**config.mk**
```make
export PLATFORM = ihp-sg13g2
export DESIGN_NAME = alu
export DESIGN_NICKNAME = d
export VERILOG_FILES = /design/src/rtl/alu.sv
export SDC_FILE = /design/constraint.sdc
export NUM_CORES = 1
export LEC_CHECK = 0
export ABC_AREA = 1
export BUFFER_PORTS_ARGS = -buffer_cell sg13g2_buf_2
export CAP_MARGIN = 20
export CORE_UTILIZATION = 39
export DETAILED_ROUTE_END_ITERATION = 16
export PLACE_DENSITY = 0.74
export SETUP_SLACK_MARGIN = 0.02
export SYNTH_ARGS = -nofsm -noshare
export SYNTH_HDL_FRONTEND = slang
export SYNTH_SLANG_ARGS = --single-unit
```
**constraint.sdc**
```tcl
create_clock -name clk -period 3.08 [get_ports clk]
set_input_delay 0.308 -clock clk [delete_from_list [all_inputs] [get_ports clk]]
set_output_delay 0.308 -clock clk [all_outputs]
set_load 0.01 [all_outputs]
```
**src/rtl/alu.sv**
```systemverilog
// 16-bit execute-stage ALU (ADD/SUB/AND/MVN) with live {Z,V,N} flags and a loadable flag register.
// Overflow detection is built only when ALU_OVF_EN is defined; otherwise V reads as 0.
module alu (
   input  logic        clk,
   input  logic        reset,
   input  logic [15:0] Ain,
   input  logic [15:0] Bin,
   input  logic [1:0]  ALUop,
   input  logic        loads,
   output logic [15:0] out,
   output logic [2:0]  status,
   output logic [2:0]  status_q
);

   localparam logic [1:0] OP_ADD = 2'b00;
   localparam logic [1:0] OP_SUB = 2'b01;
   localparam logic [1:0] OP_AND = 2'b10;
   localparam logic [1:0] OP_MVN = 2'b11;

   logic        is_sub;
   logic [15:0] b_opnd;
   logic [15:0] sum;
   logic [15:0] result;
   logic        ovf;
   logic [2:0]  flags_d;
   logic [2:0]  flags_q;

   // SUB shares the adder: Ain + ~Bin + 1; the carry-out is discarded.
   assign is_sub = (ALUop == OP_SUB);
   assign b_opnd = is_sub ? ~Bin : Bin;
   assign sum    = Ain + b_opnd + {15'd0, is_sub};

   always_comb begin
      result = sum;
      case (ALUop)
         OP_ADD:  result = sum;
         OP_SUB:  result = sum;
         OP_AND:  result = Ain & Bin;
         OP_MVN:  result = ~Bin;
         default: result = sum;
      endcase
   end

`ifdef ALU_OVF_EN
   always_comb begin
      ovf = 1'b0;
      if (ALUop == OP_ADD)
         ovf = (Ain[15] == Bin[15]) && (result[15] != Ain[15]);
      else if (ALUop == OP_SUB)
         ovf = (Ain[15] != Bin[15]) && (result[15] != Ain[15]);
   end
`else
   assign ovf = 1'b0;
`endif

   assign out     = result;
   assign status  = {(result == 16'd0), ovf, result[15]};
   assign flags_d = loads ? status : flags_q;

   always_ff @(posedge clk or posedge reset) begin
      if (reset)
         flags_q <= 3'b000;
      else
         flags_q <= flags_d;
   end

   assign status_q = flags_q;

endmodule

```
==> metrics.md, run 1 <==
| Metric | Value |
|---|---|
| Outcome | `finished clean` |
| Launching instance or port of the critical path | `ALUop[1]` |
| Slew at the pin with the worst max-slew slack | `approximately 0.33 ns` |
| Later-pin clock latency in the skew report | `around 0.15 ns` |
| Post-route antenna net violation count | `0` |
| Time the worst path needs with I/O delays and setup | `around 2.8 ns` |
| Total power per unit cell area | `102 mW/mm²` |
| Synth warn | `1` |
| Post-route clock skew | `0 ns` |
| Number of buffers inserted during clock tree synthesis | `3` |
| Overall via count from detail_route | `roughly 1600` |
| Clock transition at the registers of the reported paths | `0.03 ns` |
| Post-detailed-route wirelength per cell | `18.0 µm` |
| Initial antenna violation count | `0` |
| Maximum number of pins on one net before global-route repair | `9` |
| Crit path capture type | `output port` |
| Final design instance area without fill | `0.00275 mm²` |
| HP Class | `reg2reg` |
| Category of the worst setup path launch point | `primary input` |
| Instance count of the mapped netlist | `244` |
| Max Root-Sink Buffers | `2` |
| Maximum level of the CTS H-tree | `1` |
| Static Leakage | `between 150 and 200 nW` |
| Worst Hold Launch | `status_q[0]` |
| Core area | `between 0.005 and 0.006 mm²` |
| Largest register FFs | `2` |
| Number of max-cap violations | `0` |
| Number of clock sinks seen by CTS | `2` |
| Reg2Reg Launch Point | `status_q[2]` |
| Most frequent standard cell in the layout excluding fill and tap cells | `buf_2` |
| Final max-slew violation count | `0` |
| Clock tree from TritonCTS | `done` |
| Highest ir drop seen on vdd | `0.625 mV` |
| Fmax | `~350 MHz` |
| Area of the multi-input gates | `0.00178 mm²` |
| Number of filler cells placed in the layout | `356` |
| Die span in x | `110 µm` |
| Detailed-router iteration count before antenna repair | `4` |
| Startpoint-to-endpoint class of the critical path | `in2out` |
| Detailed placer's ending HPWL | `4740 µm` |
| Floorplan die height | `about 110 µm` |
| I/O pin count | `59` |
| Total number of nets in the final design | `between 300 and 400` |
| Port Buffer Count | `between 50 and 60` |
| Metal3 global-route usage | `9.69%` |
| Gr ovfl total | `0` |
| Sequential cell area | `98.0 µm²` |
| Most congested layer reported by global routing | `Metal2` |
| Most frequent cells in the layout | `57 x buf_2, 43 x nand2_1, 37 x inv_1, 29 x nor2_1, 25 x a21oi_1` |
| CP max FO | `8` |
| Worst slack on hold paths | `0.294 ns` |
| Initial standard-cell utilization of the core | `between 40% and 50%` |
| Final std cells w/o fill | `309` |
| Number of synthesized register bits | `2` |
| # rows | `19` |
| Global placer's final weighted congestion | `approximately 0.54` |
| Vias per inst | `5.20` |
| Post-synthesis to final-layout area growth | `26.7%` |
| Number of max-fanout violations in the final report | `0` |
| Wire length of the first global-routing pass | `8900 µm` |
| Routed Wire Length | `5550 µm` |
| Diodes inserted | `0` |
| Full die area | `0.0120 mm²` |
| Metal4 capacity usage during global routing | `less than 1%` |
| Total of endpoints with negative setup slack in the final report | `0` |
| Fraction of final layout cells sized beyond drive strength 1 | `22.3%` |
| Utilization after layout | `51.9%` |
| Post-Syn Area | `around 0.0022 mm²` |
| GR Util Metal2 | `16.1%` |
| Relative slew margins | `86.8%` |
| Tot GR Track Use | `6.26%` |
| Required time at the worst-slack endpoint | `2.77 ns` |
| DRC violations left | `0` |
| Proportion of synthesized chip area in sequential cells | `under 10%` |
| TAP cells | `0` |
| Post-synthesis area per instance | `approximately 8.9 µm²` |
| Placed Cells | `299` |
| Number of DRC markers in iteration 0 | `77` |
| CTS hold repair buffers | `0` |
| Sum of internal, switching and leakage power | `0.282 mW` |
| Netlist cell types | `21` |
| Clk root buf | `buf_4` |
| Final Cycle Share | `91.5%` |
| Vias in the first global route | `approximately 1600` |
| CP Data Arrival Time | `about 2.5 ns` |
| Standard cell area after detailed placement | `~0.0027 mm²` |
| Number of hold violations in the final report | `0` |
## worst max-delay path: stages
cell and delay, ns:
buf_2 0.12, inv_8 0.05, nand2_2 0.09, nand2_1 0.05, nand2_1 0.06, nor2_1 0.09, a21oi_1 0.08, o21ai_1 0.17
nand2_1 0.10, nand2_2 0.06, nand2_2 0.06, nand2_2 0.05, nand2_2 0.05, nand2_1 0.05, nand3_1 0.10, nand2_1 0.07
nand3_1 0.10, nand2_1 0.07, nand3_1 0.10, nand2_1 0.07, nand3_1 0.09, nand2_1 0.06, nor2_1 0.04, nor2b_2 0.07
nand2_1 0.09, nor2_2 0.08, nor2b_1 0.10, buf_2 0.09
## area by class of cell
cell class                      instances  area share [%]
Tie cell                                2           0.527
Inverter                               38            7.97
Multi-Input combinational cell        196            64.7
Clock buffer                            3            1.58
Sequential cell                         2            3.56
Timing Repair Buffer                   68            21.7
## path summary, 6_finish.rpt
check	slack, ns	end	cells past startpoint
setup / recovery	0.26	status[2]	28
hold / removal	0.29	status_q[0]	2
setup reg to reg	2.67	status_q[2]	2
hold reg to reg	0.29	status_q[0]	2
max in group asynchronous	2.68	status_q[2]	2
min in group asynchronous	0.37	status_q[0]	2
## timing repair
| action | in CTS | in global routing |
|---|---|---|
| gates resized for setup | 0 | 1 |
| hold endpoints to repair | 0 | 0 |
| endpoints found under the setup margin | 0 | 3 |
| setup buffers | 0 | 7 |
## per-stage QoR
step                      TNS (ns)  setup slack (ns)
after floorplan                  0             0.620
after global placement           0             0.270
after detailed placement         0             0.218
after CTS                        0             0.209
after global routing      -0.00438          -0.00438
final                            0             0.262
## cell usage after synthesis (all sizes together)
cell type	instances	area, µm²
nand2b	8	72.6
o21ai	23	209
xor2	1	14.5
buf	7	67.1
nand3	14	127
a21o	1	12.7
dfrbpq	2	98.0
nand3b	1	12.7
nor3	12	109
xnor2	19	276
inv	38	220
nand2	48	367
nor2b	14	134
a21oi	25	227
tielo	1	7.26
nor2	30	221
## layer usage
layer / share of wire, % / vias up / routed length (µm)
Metal1: - / 899 / -
Metal2: 53 / 672 / 2970
Metal3: 43 / 36 / 2410
Metal4: 3.1 / 0 / 172
Metal5: 0 / - / 0
## report_power, final
group	total [mW]	internal, mW	switching (mW)
clock	0.0452	0.0352	0.00990
combinational	0.199	0.0847	0.114
sequential	0.0378	0.0373	0.000512
total	0.282	0.157	0.125
## kinds of logic (layout without fill, tap and decap cells)
family,count (synthesis),after routing,synth area share (%)
buffers and inverters,45,109,13.2
XOR/XNOR,20,20,13.4
AND/OR/NAND/NOR,127,127,48.0
other,1,2,0.334
AO/OA/AOI/OAI,49,49,20.6
flip-flops,2,2,4.51
Power figures use the tool's default switching activity.
==> run 2: changes to the inputs <==
ABC_AREA = unset   (was 1)
PLACE_DENSITY = unset   (was 0.74)
==> run 2 against run 1 <==
Clock power increased by 1%; non-clock buffer count increased by 60; maximum frequency fell by 0.99%; combinational power up 130%; global-route usage rose by 1.5 points; count of clock-buffer cells in the layout is the same; first-iteration DRC count grew to 3.6 times the previous value; register-to-register slack worse by 0.05 ns; cell count up 120%; sequential cell count is the same; setup slack worse by 0.028 ns; area after synthesis grew to 2.8 times the previous value.
==> metrics.md, run 2 <==
| Metric | Value |
|---|---|
| Outcome | `finished clean` |
| Tot GR Track Use | `7.74% (+1.5 points)` |
| Clock transition at the registers of the reported paths | `0.02 ns (about the same)` |
| Post-route antenna net violation count | `0 (unchanged)` |
| Static Leakage | `546 nW (+230%)` |
| Detailed placer's ending HPWL | `12800 µm (+170%)` |
| Routed Wire Length | `15500 µm (+180%)` |
| Post-detailed-route wirelength per cell | `23.0 µm (+28%)` |
| Overall via count from detail_route | `4468 (+180%)` |
| Total number of nets in the final design | `712 (+100%)` |
| Crit-path leading delay family | `simple AND/OR/NAND/NOR gates` |
| Netlist cell types | `36 (+71%)` |
| Global placer's final weighted congestion | `0.492 (-8.6%)` |
| Most common cell type on the critical path | `buf_2` |
| Required time at the worst-slack endpoint | `2.77 ns (about the same)` |
| TAP cells | `0 (unchanged)` |
| Switching component of the power | `0.272 mW (+120%)` |
| Full die area | `0.0257 mm² (+110%)` |
| Port Buffer Count | `56 (unchanged)` |
| Final max-slew violation count | `0 (unchanged)` |
| Number of DRC markers in iteration 0 | `278 (+260%)` |
| Highest ir drop seen on vdd | `1.52 mV (+140%)` |
| Diodes inserted | `0 (unchanged)` |
| Number of hold violations in the final report | `0 (unchanged)` |
| RSZ-0062 raised after global routing | `no` |
| List of most frequent post-synthesis cells | `66 x nor2_1, 58 x o21ai_1, 53 x buf_1` |
| Post-Syn Area | `0.00612 mm² (+180%)` |
| Critical path's largest stage delay | `0.23 ns (+0.06 ns)` |
| Top-count cell post-synth | `nor2_1` |
| HP Class | `reg2reg` |
| Compound-cell area share of the yosys netlist | `26.2% (+5.6 points)` |
| Slew at the pin with the worst max-slew slack | `0.299 ns (-0.0323 ns)` |
| Total of endpoints with negative setup slack in the final report | `0 (unchanged)` |
| Number of clock sinks seen by CTS | `2 (unchanged)` |
| CP max FO | `8 (unchanged)` |
| Wire length of the first global-routing pass | `24700 µm (+180%)` |
| Main synth FF type | `dfrbpq_1` |
| Placed Cells | `659 (+120%)` |
| Number of synthesized register bits | `2 (unchanged)` |
| Worst Hold Path Cells | `2 (unchanged)` |
| Post-route clock skew | `0 ns (unchanged)` |
| Final std cells w/o fill | `673 (+120%)` |
| Relative slew margins | `88.1% (+1.3 points)` |
| Vias per inst | `6.64 (+28%)` |
| Number of buffers inserted during clock tree synthesis | `3 (unchanged)` |
| # rows | `32 (+13)` |
| Standard cell area after detailed placement | `0.00648 mm² (+140%)` |
| Post-synthesis mux area share | `4.78% (+4.8 points)` |
| Gr ovfl total | `0 (unchanged)` |
| Initial antenna violation count | `0 (unchanged)` |
| Final Cycle Share | `92.4% (+0.92 points)` |
| Largest family of logic cells by synthesized area | `simple AND/OR/NAND/NOR gates` |
| Detailed-router iteration count before antenna repair | `4 (unchanged)` |
| Internal portion of total power | `0.261 mW (+66%)` |
| Critical-path cell list | `buf_2 -> nor2b_2 -> buf_2 -> buf_8 -> buf_2 -> buf_1 -> a22oi_1 -> o21ai_1 -> nand3_1 -> a221oi_1 -> a21o_1 -> nand4_1 -> nor2_1 -> nand4_1 -> buf_2 -> nor4_2 -> buf_2` |
| Clk root buf | `buf_4` |
| Time the worst path needs with I/O delays and setup | `2.85 ns (+0.0283 ns)` |
| Category of the worst setup path launch point | `primary input` |
| Number of max-fanout violations in the final report | `0 (unchanged)` |
| CP Data Arrival Time | `2.54 ns (+0.03 ns)` |
| Die span in x | `160 µm (+46%)` |
| Number of max-cap violations | `0 (unchanged)` |
| Share of synthesized cell area in and, or, nand and nor gates | `44.0% (-4.0 points)` |
| Synth warn | `1 (unchanged)` |
| Core area | `0.0151 mm² (+180%)` |
| Startpoint-to-endpoint class of the critical path | `in2out` |
| Share of Yosys cell area claimed by the top area cell type | `9.26% (-5.1 points)` |
| CP max-delay cell | `o21ai_1` |
| Number of gates on the worst path with buffers counted | `17 (-39%)` |
| I/O pin count | `59 (unchanged)` |
| Flop pwr share | `7.2% (-6.2 points)` |
| Fraction of final layout cells sized beyond drive strength 1 | `11.0% (-11 points)` |
| Maximum level of the CTS H-tree | `1 (unchanged)` |
| Cell type with the highest aggregate area in the netlist | `xnor2_1` |
| Vias in the first global route | `4115 (+160%)` |
| Number of filler cells placed in the layout | `1016 (+190%)` |
| Leading cell types by total area after synthesis | `xnor2_1 9.3%, o21ai_1 8.6%, nor2_1 7.8%` |
| Later-pin clock latency in the skew report | `0.15 ns (about the same)` |
| Post-synthesis to final-layout area growth | `8.40%` |
| Initial standard-cell utilization of the core | `40.5% (-0.43 points)` |
| Combinational share of power | `84.3% (+14 points)` |
| Crit path capture type | `output port` |
| CTS hold repair buffers | `0 (unchanged)` |
| DRC violations left | `0 (unchanged)` |
| Clock tree from TritonCTS | `done` |
| Most frequent standard cell in the layout excluding fill and tap cells | `nor2_1` |
| Floorplan die height | `160 µm (+46%)` |
| Sum of internal, switching and leakage power | `0.533 mW (+89%)` |
| Path depth of the worst reg2reg path | `2 (unchanged)` |
| Setup_tns | `0 ns (unchanged)` |
| Post-synthesis area per instance | `10.0 µm² (+13%)` |
| Parity-gate share of the synthesized area counting xor and xnor cells | `10.7% (-2.7 points)` |
| Proportion of synthesized chip area in sequential cells | `1.60% (-2.9 points)` |
| Most frequent cells in the layout | `66 x nor2_1, 64 x buf_2, 63 x buf_1, 58 x o21ai_1, 50 x nand2_1` |
| Final design instance area without fill | `0.00663 mm² (+140%)` |
| Maximum number of pins on one net before global-route repair | `9 (unchanged)` |
| Part of the power in the clock network | `8.6% (-7.4 points)` |
| Number of buffer and inverter stages on the critical path | `7 (+4)` |
| Switching part of the total | `51.0% (+6.8 points)` |
| Total power per unit cell area | `80.4 mW/mm² (-21%)` |
| Largest register FFs | `2 (unchanged)` |
| Fmax | `351 MHz (-0.99%)` |
| Instance count of the mapped netlist | `610 (+150%)` |
| Max Root-Sink Buffers | `2 (unchanged)` |
run 2: worst min-delay path, cell delays in order, from the launching register on:
cell	delay [ns]
dfrbpq_1	0.17
nand2b_1	0.04
o21ai_1	0.05
run 2: cell families after synthesis:
family / Yosys count
AOI/OAI and AO/OA: 155
xor gates and xnor gates: 45
buffers and inverters: 97
DFF: 2
muxes: 15
other: 1
and+or+nand+nor: 295
run 2: final timing paths:
check                             from           to  slack (ns)
max                           ALUop[0]    status[2]        0.23
min                        status_q[2]  status_q[2]        0.30
max reg2reg                status_q[0]  status_q[0]        2.62
min reg2reg                status_q[2]  status_q[2]        0.30
max in group asynchronous        reset  status_q[0]        2.68
min in group asynchronous        reset  status_q[2]        0.38
run 2: final cells by class:
class / count / area [µm²] / area share (%)
tie cells: 2 / 14.5 / 0.219
multi-input cells: 510 / 5260 / 79.3
repair buffers: 128 / 1060 / 16.0
flip-flops and latches: 2 / 98.0 / 1.48
clock buffers: 3 / 43.5 / 0.657
inverters: 28 / 152 / 2.30
run 2: metrics by stage:
stage	utilization, %	worst slack, ns	hold WS, ns
finish	43.9	0.233	0.299
global route	43.9	0.0272	0.326
CTS	43.2	0.0726	0.303
detailed placement	42.9	0.0840	0.294
global placement	42.9	0.134	0.296
floorplan	-	0.554	0.292
run 2: power by group through the flow:
stage | Combinational, mW | Clock [mW] | Sequential, mW
final | 0.449 | 0.0457 | 0.0381
after detailed placement | 0.435 | 0 | 0.0384
after floorplan | 0.322 | 0 | 0.0387
after CTS | 0.437 | 0.0462 | 0.0382
after global routing | 0.495 | 0.0502 | 0.0383
after global placement | 0.425 | 0 | 0.0383
run 2: what timing repair did:
item | in CTS | in global routing
resized for setup | 0 | 2
setup endpoints to repair | 0 | 3
setup buffers | 0 | 11
run 2: routing by layer:
metal / vias to the layer above / wire, µm / track usage (%)
Metal1: 2259 / - / -
Metal2: 2021 / 7980 / 20.1
Metal3: 188 / 6770 / 11.8
Metal4: 0 / 710 / 0.0705
Metal5: - / 0 / 0
==> run 3: changes to the inputs <==
PLACE_DENSITY_LB_ADDON = 0.3   (was unset)
==> run 3 against run 2 <==
Non-clock buffer count is 4 lower; clock skew stayed put; largest cell class unchanged; sequential share of layout area hardly changed; critical path depth is 2 lower; utilization is 0.40 points lower; cell count is 0.59% lower; highest routed layer is now Metal5; count of clock-buffer cells in the layout stayed put.
==> metrics.md, run 3 (synthesis results as in run 2) <==
| Metric | Value |
|---|---|
| Initial antenna violation count | `0 (unchanged)` |
| Highest ir drop seen on vdd | `1.25 mV (-18%)` |
| CTS hold repair buffers | `0 (unchanged)` |
| Wire length of the first global-routing pass | `24700 µm (+0.20%)` |
| Largest register FFs | `2 (unchanged)` |
| Clock transition at the registers of the reported paths | `0.02 ns (about the same)` |
| Post-synthesis to final-layout area growth | `7.42%` |
| Core area | `0.0151 mm² (unchanged)` |
| Overall via count from detail_route | `4489 (+0.47%)` |
| Placed Cells | `656 (-0.46%)` |
| Initial standard-cell utilization of the core | `40.5% (unchanged)` |
| Total power per unit cell area | `80.2 mW/mm² (-0.33%)` |
| Number of max-fanout violations in the final report | `0 (unchanged)` |
| Vias per inst | `6.71 (+1.1%)` |
| Post-route antenna net violation count | `0 (unchanged)` |
| DRC violations left | `0 (unchanged)` |
| TAP cells | `0 (unchanged)` |
| Floorplan die height | `160 µm (unchanged)` |
| Die span in x | `160 µm (unchanged)` |
| CP Data Arrival Time | `2.61 ns (+0.07 ns)` |
| Setup_tns | `0 ns (unchanged)` |
| End of the worst hold path | `status_q[2]` |
| Relative slew margins | `87.2% (-0.87 points)` |
| I/O pin count | `59 (unchanged)` |
| Standard cell area after detailed placement | `0.00644 mm² (-0.67%)` |
| Most frequent cells in the layout | `66 x nor2_1, 62 x buf_1, 61 x buf_2, 58 x o21ai_1, 50 x nand2_1` |
| Category of the worst setup path launch point | `primary input` |
| Static Leakage | `542 nW (-0.66%)` |
| Diodes inserted | `0 (unchanged)` |
| Clock tree from TritonCTS | `done` |
| Number of max-cap violations | `0 (unchanged)` |
| Total of endpoints with negative setup slack in the final report | `0 (unchanged)` |
| Later-pin clock latency in the skew report | `0.15 ns (about the same)` |
| Post-route clock skew | `0 ns (unchanged)` |
| Number of DRC markers in iteration 0 | `331 (+19%)` |
| Worst Hold Launch | `status_q[2]` |
| CP max FO | `8 (unchanged)` |
| Detailed placer's ending HPWL | `12900 µm (+0.56%)` |
| Worst Hold Path Cells | `2 (unchanged)` |
| Required time at the worst-slack endpoint | `2.77 ns (about the same)` |
| HP Class | `reg2reg` |
| Final design instance area without fill | `0.00657 mm² (-0.90%)` |
| Utilization after layout | `43.5% (-0.40 points)` |
| Fraction of final layout cells sized beyond drive strength 1 | `10.5% (-0.53 points)` |
| Maximum number of pins on one net before global-route repair | `9 (unchanged)` |
| Maximum level of the CTS H-tree | `1 (unchanged)` |
| Most frequent standard cell in the layout excluding fill and tap cells | `nor2_1` |
| Detailed-router iteration count before antenna repair | `5 (+1)` |
| Crit path capture type | `output port` |
| Setup slack on the worst flop-to-flop path | `2.62 ns (about the same)` |
| Gr ovfl total | `0 (unchanged)` |
| Total number of nets in the final design | `708 (-0.56%)` |
| Slew at the pin with the worst max-slew slack | `0.321 ns (+0.0219 ns)` |
| Vias in the first global route | `4292 (+4.3%)` |
| Clk root buf | `buf_4` |
| Final Cycle Share | `94.7% (+2.3 points)` |
| Path depth of the worst reg2reg path | `2 (unchanged)` |
| # rows | `32 (unchanged)` |
| RSZ-0062 raised after global routing | `yes` |
| Full die area | `0.0257 mm² (unchanged)` |
| Startpoint-to-endpoint class of the critical path | `in2out` |
| Max Root-Sink Buffers | `2 (unchanged)` |
| Global placer's final weighted congestion | `0.482 (-2.1%)` |
| Final std cells w/o fill | `669 (-0.59%)` |
| Post-detailed-route wirelength per cell | `23.0 µm (+0.32%)` |
| Fmax | `343 MHz (-2.4%)` |
| Reg2Reg Launch Point | `status_q[0]` |
| Worst r2r dst | `status_q[0]` |
| Outcome | `finished clean` |
| Tot GR Track Use | `7.72% (-0.015 points)` |
| Final max-slew violation count | `0 (unchanged)` |
| Number of clock sinks seen by CTS | `2 (unchanged)` |
| Number of hold violations in the final report | `0 (unchanged)` |
| Number of buffers inserted during clock tree synthesis | `3 (unchanged)` |
| Port Buffer Count | `56 (unchanged)` |
| Time the worst path needs with I/O delays and setup | `2.92 ns (+0.0699 ns)` |
| Routed Wire Length | `15400 µm (-0.28%)` |
-- run 3: cell count changes in the layout (fill, tap and decap cells not counted) --
| cell | previous run | this run |
|---|---|---|
| mux2_2 | 0 | 1 |
| nor3_1 | 29 | 30 |
| buf_8 | 1 | 0 |
| nor4_1 | 7 | 8 |
| buf_4 | 3 | 4 |
| buf_2 | 64 | 61 |
| nor3_2 | 1 | 0 |
| nor4_2 | 2 | 1 |
| mux2_1 | 14 | 13 |
| buf_1 | 63 | 62 |
-- run 3: metal layers --
metal / wire [µm] / global-route usage, % / vias to the layer above
Metal1: - / - / 2261
Metal2: 7510 / 19.2 / 2020
Metal3: 6970 / 12.2 / 205
Metal4: 930 / 0.300 / 3
Metal5: 12 / 0 / -
-- run 3: through the flow --
| stage | worst slack (ns) | total power [mW] | hold slack, ns |
|---|---|---|---|
| after floorplan | 0.554 | 0.361 | 0.292 |
| after global placement | 0.165 | 0.460 | 0.299 |
| after detailed placement | 0.0711 | 0.471 | 0.300 |
| after CTS | 0.0596 | 0.518 | 0.309 |
| after global routing | -0.0111 | 0.578 | 0.329 |
| final | 0.164 | 0.527 | 0.302 |
-- run 3: how the worst max path moves through the flow --
| stage | from | endpoint | slack [ns] |
|---|---|---|---|
| finish | ALUop[0] | status[2] | 0.16 |
| global route | ALUop[1] | status[2] | -0.01 |
| CTS | ALUop[0] | status[2] | 0.06 |
| detailed placement | ALUop[0] | status[2] | 0.07 |
| global placement | ALUop[0] | status[2] | 0.17 |
| floorplan | ALUop[1] | status[2] | 0.55 |
-- run 3: cell type report --
type / instances / area, µm²
Fill cell: 1054 / 8530
Sequential cell: 2 / 98.0
Inverter: 28 / 152
Timing Repair Buffer: 124 / 1020
Tie cell: 2 / 14.5
Multi-Input combinational cell: 510 / 5240
Clock buffer: 3 / 43.5
-- run 3: repair_timing --
action | 4_1_cts | 5_1_grt
gates resized for setup | 0 | 4
setup endpoints to repair | 0 | 3
setup buffers | 0 | 10
-- run 3: power breakdown --
part	switching, mW	internal [mW]	total [mW]
registers	0.000619	0.0375	0.0382
logic	0.258	0.185	0.444
clock network	0.00932	0.0352	0.0450
-- run 3: worst max-delay path, cell delays in order --
cell and delay, ns:
buf_2 0.08, nor2b_2 0.19, buf_1 0.20, o21ai_1 0.13
and4_1 0.14, o21ai_1 0.19, and4_1 0.29, a21o_1 0.15
a221oi_1 0.10, mux2_2 0.20, nor4_1 0.18, nand4_1 0.14
buf_2 0.12, nor4_2 0.08, buf_2 0.11
